**config.mk**
```make
export PLATFORM = ihp-sg13g2
export DESIGN_NAME = sap_controller
export DESIGN_NICKNAME = d
export VERILOG_FILES = /design/src/rtl/sap_controller.sv
export SDC_FILE = /design/constraint.sdc
export NUM_CORES = 1
export LEC_CHECK = 0
export ABC_AREA = 1
export BUFFER_PORTS_ARGS = -buffer_cell sg13g2_buf_1
export CORE_AREA = 25 25 88 91
export CTS_BUF_LIST = sg13g2_buf_2 sg13g2_buf_4 sg13g2_buf_8
export CTS_CLUSTER_SIZE = 4
export DETAILED_ROUTE_END_ITERATION = 10
export DIE_AREA = 0 0 113 116
export SLEW_MARGIN = 25
export SYNTH_ARGS = -nofsm -noshare
export SYNTH_HDL_FRONTEND = slang
export SYNTH_SLANG_ARGS = --single-unit
export TNS_END_PERCENT = 50
```
**constraint.sdc**
```tcl
create_clock -name clk -period 0.8 [get_ports clk]
set_input_delay 0.08 -clock clk [delete_from_list [all_inputs] [get_ports clk]]
set_output_delay 0.08 -clock clk [all_outputs]
set_load 0.02 [all_outputs]
```
**src/rtl/sap_controller.sv**
```systemverilog
// SAP-U controller-sequencer: a one-hot T1..T6 ring counter and an opcode decoder that
// together drive the 12-bit datapath control word, including the HLT freeze.
module sap_controller #(
    parameter logic [3:0] LDA_OP = 4'b0000,
    parameter logic [3:0] ADD_OP = 4'b0001,
    parameter logic [3:0] SUB_OP = 4'b0010,
    parameter logic [3:0] OUT_OP = 4'b1110,
    parameter logic [3:0] HLT_OP = 4'b1111
) (
    input  logic        clk,
    input  logic        clr,
    input  logic [3:0]  opcode,
    output logic [11:0] con,
    output logic [5:0]  tstate,
    output logic        halt
);

    typedef enum logic [5:0] {
        T1 = 6'b000001,
        T2 = 6'b000010,
        T3 = 6'b000100,
        T4 = 6'b001000,
        T5 = 6'b010000,
        T6 = 6'b100000
    } tstate_t;

    // Bit order: CP EP LM_n CE_n LI_n EI_n LA_n EA SU EU LB_n LO_n
    localparam logic [11:0] CON_NOP     = 12'h3E3;
    localparam logic [11:0] CON_FETCH1  = 12'h5E3;
    localparam logic [11:0] CON_FETCH2  = 12'hBE3;
    localparam logic [11:0] CON_FETCH3  = 12'h263;
    localparam logic [11:0] CON_MAR_IR  = 12'h1A3;
    localparam logic [11:0] CON_RAM_A   = 12'h2C3;
    localparam logic [11:0] CON_RAM_B   = 12'h2E1;
    localparam logic [11:0] CON_ADD_A   = 12'h3C7;
    localparam logic [11:0] CON_SUB_A   = 12'h3CF;
    localparam logic [11:0] CON_A_OUT   = 12'h3F2;

    tstate_t     state_r;
    tstate_t     state_next_s;
    logic        halted_r;
    logic        halted_next_s;
    logic [11:0] con_s;

    // State and halted-flag registers with synchronous clear.
    always_ff @(posedge clk) begin
        if (clr) begin
            state_r  <= T1;
            halted_r <= 1'b0;
        end else begin
            state_r  <= state_next_s;
            halted_r <= halted_next_s;
        end
    end

    // Ring advance; HLT parks the ring at T4 and latches the halted flag.
    always_comb begin
        state_next_s  = T1;
        halted_next_s = halted_r;
        if (halted_r) begin
            state_next_s = state_r;
        end else begin
            case (state_r)
                T1:      state_next_s = T2;
                T2:      state_next_s = T3;
                T3:      state_next_s = T4;
                T4: begin
                    if (opcode == HLT_OP) begin
                        state_next_s  = T4;
                        halted_next_s = 1'b1;
                    end else begin
                        state_next_s = T5;
                    end
                end
                T5:      state_next_s = T6;
                T6:      state_next_s = T1;
                default: state_next_s = T1;
            endcase
        end
    end

    // Control word decode; every path not listed leaves the bus idle.
    always_comb begin
        con_s = CON_NOP;
        if (clr || halted_r) begin
            con_s = CON_NOP;
        end else begin
            case (state_r)
                T1: con_s = CON_FETCH1;
                T2: con_s = CON_FETCH2;
                T3: con_s = CON_FETCH3;
                T4: begin
                    case (opcode)
                        LDA_OP, ADD_OP, SUB_OP: con_s = CON_MAR_IR;
                        OUT_OP:                 con_s = CON_A_OUT;
                        default:                con_s = CON_NOP;
                    endcase
                end
                T5: begin
                    case (opcode)
                        LDA_OP:         con_s = CON_RAM_A;
                        ADD_OP, SUB_OP: con_s = CON_RAM_B;
                        default:        con_s = CON_NOP;
                    endcase
                end
                T6: begin
                    case (opcode)
                        ADD_OP:  con_s = CON_ADD_A;
                        SUB_OP:  con_s = CON_SUB_A;
                        default: con_s = CON_NOP;
                    endcase
                end
                default: con_s = CON_NOP;
            endcase
        end
    end

    assign con    = con_s;
    assign tstate = state_r;
    assign halt   = halted_r & ~clr;

endmodule
```
==> results of run 1 <==
where the power goes:
group	internal, µW	switching, µW	total (µW)
clock	77.8	81.8	160
sequential	499	12.8	512
combinational	122	182	303
total	698	276	975
area by class of cell:
| type | instances | area, µm² | area share, % |
|---|---|---|---|
| flip-flops and latches | 7 | 354 | 20.7 |
| tie cells | 7 | 50.8 | 2.98 |
| repair buffers | 65 | 537 | 31.5 |
| inverters | 19 | 111 | 6.49 |
| clock buffers | 3 | 27.2 | 1.60 |
| clock inverters | 1 | 5.44 | 0.319 |
| multi-input cells | 59 | 621 | 36.4 |
state kept, by name, indices dropped and copies added, names as in the netlist:
name      count
tstate        6
halted_r      1
cell families after synthesis:
logic type,after synthesis,share of synthesized area (%)
buffers and inverters,19,10.4
AOI/OAI and AO/OA,11,11.8
and+or+nand+nor,48,43.1
DFF,7,33.9
other,1,0.718
placed cells by master, fill, tap and decap left out:
cell,instances
a21o_1,2
a21oi_1,3
a21oi_2,1
a221oi_1,1
a22oi_1,1
buf_1,45
buf_2,21
buf_8,2
dfrbpq_1,1
dfrbpq_2,6
inv_1,16
inv_2,4
nand2_1,6
nand2_2,4
nand3_1,8
nand3b_1,2
nand4_1,3
nor2_1,7
nor2_2,12
nor3_1,1
nor3_2,3
nor4_2,2
o21ai_1,3
tiehi,7
layer usage:
metal	part of all wire [%]	vias up	GRT usage, %	wire length (µm)
Metal3	46	25	4.87	1350
Metal5	0	-	0	0
Metal4	3.6	0	0	106
Metal2	50	328	8.12	1490
Metal1	-	427	-	-
per-stage QoR:
stage / cell area [µm²] / hold WS [ns] / TNS, ns
3_3_place_gp: 1510 / 0.314 / -1.29
2_1_floorplan: 1090 / 0.136 / -1.14
6_report: 1710 / 0.155 / -3.94
3_5_place_dp: 1510 / 0.319 / -1.81
5_1_grt: 1710 / 0.158 / -5.67
4_1_cts: 1640 / 0.156 / -3.74
worst register-to-register path: stages (launching register included):
cell      delay, ns
dfrbpq_2       0.20
nor2_2         0.09
nand3_1        0.12
buf_1          0.14
buf_2          0.10
nor2_2         0.04
nor2_1         0.05
a221oi_1       0.11
Yosys cell counts, drive strengths merged:
cell type,count
nand3,8
nand4,3
a221oi,1
a21o,2
o21ai,3
nand3b,2
nor2,19
inv,19
nor3,4
nand2,10
a22oi,1
nor4,2
a21oi,4
dfrbpq,7
tiehi,1
repair_timing:
action	in CTS	in global routing
resized for setup	21	9
pin swaps	4	5
setup buffers	4	5
setup endpoints to repair	19	20
how the worst max path moves through the flow:
stage                     startpoint  endpoint  slack [ns]  cells past startpoint
after floorplan            tstate[5]    con[0]       -0.16                      4
after global placement     tstate[3]    con[6]       -0.13                      8
after detailed placement   tstate[5]    con[1]       -0.17                      8
after CTS                  tstate[3]    con[1]       -0.34                      9
after global routing       tstate[4]    con[6]       -0.43                      8
final                      tstate[4]    con[1]       -0.33                      8
==> flow_summary_export.csv, run 1 <==
group,metric,value,unit
critical_path,slowest_stage,"dfrbpq_2",
synthesis,syn_area,1010,µm²
critical_path,r2r_start,"tstate[4]",
placed_design,dp_slack,-0.174,ns
sta,hold_viol,0,
critical_path,max_stage_delay,0.20,ns
clock_network,clock_latency,0.15,ns
die,ios,25,
critical_path,crit_path_end_kind,"output pin",
synthesis,yosys_warnings,1,
clock_network,cts.sinks,7,
detailed_routing,ant_nets,0,
detailed_routing,wl_per_cell,18.3,µm
detailed_routing,dr.first_iter.drc_count,58,
power_and_ir_drop,powerDensity,572,nW/µm²
final_layout,nets,168,
global_routing,grt_pass1_wl,4.61,mm
critical_path,start_kind,"flop",
sta,setup_viol,18,
sta,fmax,883,MHz
detailed_routing,drc,0,
detailed_routing,dr.pass1.iters,4,
power_and_ir_drop,ir_drop,3.34,mV
min_path,hold_end,"halted_r",
clock_network,path_clk_slew,0.05,ns
sta,slew_headroom,93.9,%
final_layout,fin_cells,161,
run_status,status,"finished with violations",
run_status,violations,"setup timing",
critical_path,cp_top_family,"simple AND/OR/NAND/NOR gates",
final_layout,n_antenna_cell,0,
critical_path,critPathRequiredTime,0.72,ns
min_path,hold_class,"in2reg",
synthesis,synth_area_leaders,"dfrbpq_1 (34%), nor2_1 (10%), inv_1 (9.7%), nand3_1 (7.2%), nand2_1 (5.7%)",
synthesis,ys_types,20,
synthesis,yosysSeqAreaShare,33.9,%
critical_path,rr_worst_depth,7,
die,dieArea,13100,µm²
final_layout,fin_util,42.5,%
sta,rsz0062_at_grt,"yes",
clock_network,cts_max_path_buffers,2,
synthesis,synth_top_area_share,33.9,%
sta,skew,0.00172,ns
die,core_area,4010,µm²
critical_path,crit_chain,"nor2_2 -> nand3_1 -> buf_1 -> nand2_2 -> nor2_2 -> a21oi_2 -> nand3_1 -> buf_2",
die,tapCellCount,0,
sta,period_needed,1.13,ns
die,start_util,25.2,%
clock_network,cts_tree,"built",
detailed_routing,routed_wirelength,2.95,mm
global_routing,antenna_found_initial,0,
power_and_ir_drop,finalPower,975,µW
critical_path,cp.arrival,1.05,ns
placed_design,place_inst,149,
clock_network,h-tree-depth,1,
clock_network,cts_made_buffers,3,
power_and_ir_drop,p_leak,0.147,µW
global_routing,grt_pass1_vias,747,
final_layout,layout-drive-gt1-share,34.2,%
global_routing,grt_usage,3.17,%
critical_path,path_buf_inv,2,
flow_run,drv_cap,0,
die,fp.dieH,116,µm
synthesis,yosys.area.top_type,"dfrbpq_1",
detailed_routing,via_count,780,
die,die_width,113,µm
global_routing,overflow,0,
critical_path,path_class,"reg2out",
synthesis,syn_area_per_cell,11.8,µm²
clock_network,cts_root_buf,"buf_2",
critical_path,r2r_setup_slack,-0.18,ns
min_path,worstHoldPathCells,3,
sta,slew_violations,0,
min_path,worstHoldStart,"clr",
global_routing,grt_max_degree,7,
placed_design,portBuffers,24,
final_layout,fillers,284,
placed_design,gp_routability_congestion,0.541,
detailed_routing,viasPerCell,4.84,
sta,max_slew.worst_pin.slew,0.153,ns
clock_network,cts_hold_buf,0,
critical_path,crit_fanout,4,
synthesis,synth_seq_cells,7,
critical_path,r2r-end,"tstate[3]",
sta,drv_fanout,0,
final_layout,synthToLayoutAreaGrowth,68.8,%
sta,period_share,142,%
die,num_rows,17,
synthesis,synthCells,86,
sta,setup_ws,-0.332,ns
placed_design,place_hpwl,2.48,mm
Power figures use the tool's default switching activity.
==> run 2: changes to the inputs <==
--- a/constraint.sdc
+++ b/constraint.sdc
@@ -3,2 +3,2 @@
 set_output_delay 0.08 -clock clk [all_outputs]
-set_load 0.02 [all_outputs]
+set_load 0.1 [all_outputs]
==> run 2 against run 1 <==
Net effect: the flow still finishes with violations (setup timing); setup slack lost 0.16 ns; power rose by 34%; wire length up 18%; utilization grew 9.0 points; register-to-register slack got worse by 0.05 ns; final area up 21%; sequential cell count is the same; critical path depth did not move; clock power barely moved; first-iteration DRC count grew 29%; count of clock-buffer cells in the layout unchanged; via count rose by 11%; critical endpoint is now con[5].
==> flow_summary_export.csv, run 2 (same netlist as run 1, synthesis figures left out) <==
group,metric,value,unit
detailed_routing,routed_wirelength,3.46,mm
flow_run,drv_cap,0,
critical_path,r2r_start,"tstate[0]",
global_routing,overflow,0,
sta,skew,0.00257,ns
power_and_ir_drop,p_leak,0.138,µW
run_status,violations,"setup timing",
detailed_routing,drc,0,
critical_path,crit_fanout,4,
sta,fin_setup_tns,-5.91,ns
placed_design,portBuffers,24,
global_routing,antenna_found_initial,0,
final_layout,final_common_cell,"buf_1",
sta,period_share,161,%
global_routing,grt_usage,3.55,%
critical_path,rr_worst_depth,7,
global_routing,grt_max_degree,7,
clock_network,clock_latency,0.15,ns
final_layout,n_antenna_cell,0,
critical_path,critPathRequiredTime,0.72,ns
detailed_routing,viasPerCell,4.94,
placed_design,place_hpwl,2.63,mm
critical_path,crit_path_end_kind,"output pin",
sta,rsz0062_at_grt,"yes",
critical_path,start_kind,"flop",
sta,hold_viol,0,
final_layout,final_area,2060,µm²
die,die_width,113,µm
clock_network,h-tree-depth,1,
placed_design,gp_routability_congestion,0.500,
min_path,worstHoldPathCells,3,
die,core_area,4010,µm²
critical_path,path_class,"reg2out",
detailed_routing,dr.first_iter.drc_count,75,
final_layout,synthToLayoutAreaGrowth,104,%
final_layout,fin_util,51.5,%
clock_network,cts_root_buf,"buf_2",
die,tapCellCount,0,
sta,fmax,776,MHz
die,dieArea,13100,µm²
final_layout,fillers,238,
detailed_routing,via_count,869,
power_and_ir_drop,finalPower,1310,µW
sta,slew_headroom,93.1,%
min_path,hold_class,"in2reg",
sta,slew_violations,0,
global_routing,grt_pass1_wl,5.10,mm
clock_network,cts_max_path_buffers,2,
sta,drv_fanout,0,
sta,holdWs,0.199,ns
final_layout,multi_input_area,626,µm²
die,start_util,25.2,%
final_layout,register_area,356,µm²
sta,period_needed,1.29,ns
final_layout,nets,183,
critical_path,r2r_setup_slack,-0.23,ns
detailed_routing,dr.pass1.iters,4,
placed_design,place_area,1850,µm²
sta,setup_ws,-0.489,ns
min_path,worstHoldStart,"clr",
clock_network,cts_made_buffers,3,
min_path,hold_end,"halted_r",
die,ios,25,
sta,setup_viol,20,
critical_path,cp.arrival,1.21,ns
global_routing,grt_pass1_vias,839,
detailed_routing,wl_per_cell,19.7,µm
run_status,status,"finished with violations",
critical_path,r2r-end,"tstate[3]",
final_layout,layout_common_cells,"buf_1 (50), inv_1 (14), buf_2 (14)",
die,num_rows,17,
detailed_routing,ant_nets,0,
clock_network,cts_tree,"built",
power_and_ir_drop,powerDensity,634,nW/µm²
die,fp.dieH,116,µm
clock_network,cts.sinks,7,
final_layout,layout-drive-gt1-share,39.2,%
clock_network,path_clk_slew,0.05,ns
final_layout,largest_reg_flops,6,
sta,max_slew.worst_pin.slew,0.173,ns
power_and_ir_drop,ir_drop,5.89,mV
run 2: through the flow:
step	cells	setup WS [ns]
floorplan	92	-1.04
global placement	157	-0.259
detailed placement	157	-0.309
CTS	167	-0.428
global route	176	-0.572
finish	176	-0.489
run 2: final cells by class:
class	instances	area share (%)
inverter	19	5.89
tie	7	2.46
clock inverter	1	0.264
multi-input combinational	59	30.3
sequential	7	17.2
clock buffer	3	1.32
timing repair buffer	80	42.5
run 2: worst max-delay path, stage by stage (launching register included):
cell and delay (ns):
dfrbpq_2 0.20, buf_1 0.07, nor2_1 0.09, nand3_1 0.15, nand2_2 0.06, nor2_2 0.06, nand3_1 0.07, nand4_1 0.18
buf_8 0.16
run 2: metal layers:
metal / GRT usage (%) / vias to the layer above / wire, µm
Metal1: - / 461 / -
Metal2: 8.86 / 373 / 1920
Metal3: 5.66 / 35 / 1440
Metal4: 0 / 0 / 100
Metal5: 0 / - / 0
run 2: power by group:
group / internal, µW / switching [µW]
clock: 77.8 / 83.1
combinational: 220 / 417
sequential: 499 / 11.7
run 2: repair_timing:
action / in CTS / in global routing
pin swaps: 6 / 13
endpoints found under the setup margin: 20 / 20
hold buffers: 0 / 0
resized for setup: 5 / 13
setup buffers: 6 / 10
run 2: worst max-delay path by stage:
stage	slack (ns)	cells after the start	endpoint	startpoint
3_5_place_dp	-0.31	8	con[5]	tstate[3]
5_1_grt	-0.57	8	con[5]	tstate[1]
6_report	-0.49	8	con[5]	tstate[1]
3_3_place_gp	-0.26	8	con[6]	tstate[3]
2_1_floorplan	-1.04	4	con[0]	tstate[4]
4_1_cts	-0.43	7	con[6]	tstate[4]
==> run 3: changes to the inputs <==
- RECOVER_POWER: unset -> 100
==> run 3 against run 2 <==
Net effect: the run still ends with setup timing unresolved; setup slack got worse by 0.00056 ns; die area unchanged; utilization decreased by 0.54 points; sequential share of layout area increased by 0.18 points; critical path type unchanged; highest routed layer unchanged.
==> flow_summary_export.csv, run 3 (same netlist as run 1, synthesis figures left out) <==
group,metric,value,unit
power_and_ir_drop,internal-power,793,µW
clock_network,cts.sinks,7,
critical_path,r2r_setup_slack,-0.23,ns
sta,holdWs,0.198,ns
detailed_routing,dr_wl_metal3,1.44,mm
die,fp.dieH,116,µm
sta,period_needed,1.29,ns
critical_path,slowest_stage,"dfrbpq_2",
final_layout,multi_input_area,626,µm²
clock_network,clock_latency,0.15,ns
critical_path,path_class,"reg2out",
final_layout,final_area,2040,µm²
sta,setup_viol,20,
die,die_width,113,µm
clock_network,cts_hold_buf,0,
placed_design,place_hpwl,2.63,mm
final_layout,final_common_cell,"buf_1",
die,dieArea,13100,µm²
final_layout,synthToLayoutAreaGrowth,102,%
power_and_ir_drop,powerDensity,638,nW/µm²
detailed_routing,ant_nets,0,
flow_run,drv_cap,0,
sta,slew_headroom,91.3,%
sta,hold_viol,0,
global_routing,antenna_found_initial,0,
final_layout,layout_common_cells,"buf_1 (50), buf_2 (18), inv_1 (14)",
global_routing,overflow,0,
detailed_routing,metal2Wirelength,1.83,mm
run_status,violations,"setup timing",
power_and_ir_drop,swShare,39.2,%
sta,drv_fanout,0,
detailed_routing,dr.first_iter.drc_count,73,
final_layout,fillers,244,
critical_path,crit_path_end_kind,"output pin",
sta,slew_violations,0,
global_routing,grt_usage,3.55,%
critical_path,start_kind,"flop",
final_layout,register_area,356,µm²
sta,fin_setup_tns,-5.87,ns
critical_path,path_common_cell,"nand3_1",
global_routing,grt_pass1_wl,5.10,mm
clock_network,cts_tree,"built",
detailed_routing,routed_wirelength,3.45,mm
detailed_routing,via_count,882,
power_and_ir_drop,power_frac_comb,48.5,%
die,tapCellCount,0,
final_layout,n_antenna_cell,0,
min_path,hold_class,"in2reg",
critical_path,max_stage_delay,0.20,ns
final_layout,largest_reg_flops,6,
die,core_area,4010,µm²
critical_path,crit_fanout,4,
clock_network,cts_max_path_buffers,2,
power_and_ir_drop,p_leak,0.137,µW
critical_path,crit_chain,"buf_1 -> nor2_1 -> nand3_1 -> nand2_2 -> nor2_2 -> nand3_1 -> nand4_1 -> buf_8",
detailed_routing,viasPerCell,5.01,
sta,fmax,775,MHz
detailed_routing,wl_metal4,180,µm
detailed_routing,dr.pass1.iters,4,
placed_design,place_area,1850,µm²
placed_design,gp_routability_congestion,0.500,
power_and_ir_drop,finalPower,1300,µW
power_and_ir_drop,seqPwrFrac,39.2,%
clock_network,cts_root_buf,"buf_2",
detailed_routing,drc,0,
sta,period_share,161,%
final_layout,layout-drive-gt1-share,39.2,%
power_and_ir_drop,clkPwrFrac,12.3,%
sta,max_slew.worst_pin.slew,0.217,ns
final_layout,nets,183,
clock_network,h-tree-depth,1,
die,start_util,25.2,%
critical_path,cp.arrival,1.21,ns
die,ios,25,
power_and_ir_drop,p_sw,510,µW
power_and_ir_drop,ir_drop,9.92,mV
critical_path,critPathRequiredTime,0.72,ns
sta,skew,0.00226,ns
detailed_routing,wl_per_cell,19.6,µm
global_routing,grt_pass1_vias,839,
final_layout,fin_util,51.0,%
sta,rsz0062_at_grt,"yes",
run_status,status,"finished with violations",
placed_design,portBuffers,24,
die,num_rows,17,
clock_network,path_clk_slew,0.05,ns
sta,setup_ws,-0.490,ns
clock_network,cts_made_buffers,3,
global_routing,grt_max_degree,7,
==> run 3: cell count changes in the layout (fill, tap and decap cells not counted) <==
cell,previous run,this run
buf_2,14,18
buf_4,6,2
==> run 3: area by class of cell <==
class                   instances  area share (%)
multi-input cells              59            30.6
tie cells                       7            2.49
clock buffers                   3            1.33
repair buffers                 80            41.9
inverters                      19            5.95
clock inverters                 1           0.266
flip-flops and latches          7            17.4
==> run 3: power groups by stage <==
stage | Combinational (µW) | Sequential, µW | Clock (µW)
global route | 666 | 510 | 184
finish | 632 | 511 | 161
global placement | 589 | 517 | 0
CTS | 614 | 510 | 165
floorplan | 292 | 584 | 0
detailed placement | 598 | 517 | 0
==> run 3: layer usage <==
layer	track usage [%]	vias up	part of all wire (%)
Metal4	0	0	5.2
Metal2	8.86	380	53
Metal3	5.66	41	42
Metal1	-	461	-
Metal5	0	-	0
==> run 3: final timing paths <==
kind | start | to | cells after the start
worst max-delay path | tstate[1] | con[5] | 8
worst min-delay path | clr | halted_r | 3
worst max register to register | tstate[0] | tstate[3] | 7
worst min register to register | halted_r | tstate[3] | 2
==> run 3: metrics by stage <==
stage                     setup slack [ns]  cells
after global routing                -0.572    176
after CTS                           -0.428    167
after detailed placement            -0.309    157
after floorplan                      -1.04     92
final                               -0.490    176
after global placement              -0.259    157
==> run 3: timing repair <==
item,in CTS,in global routing
pin swaps,6,13
setup buffers,6,10
endpoints found under the hold margin,0,0
setup endpoints to repair,20,20
resized for setup,5,13
gates cloned,0,0
==> run 3: worst max-delay path: cells and delay by family (launching register included) <==
kind	cells	cell delay (ns)
buffers and inverters	2	0.23
flip-flops	1	0.20
AND/OR/NAND/NOR	6	0.61
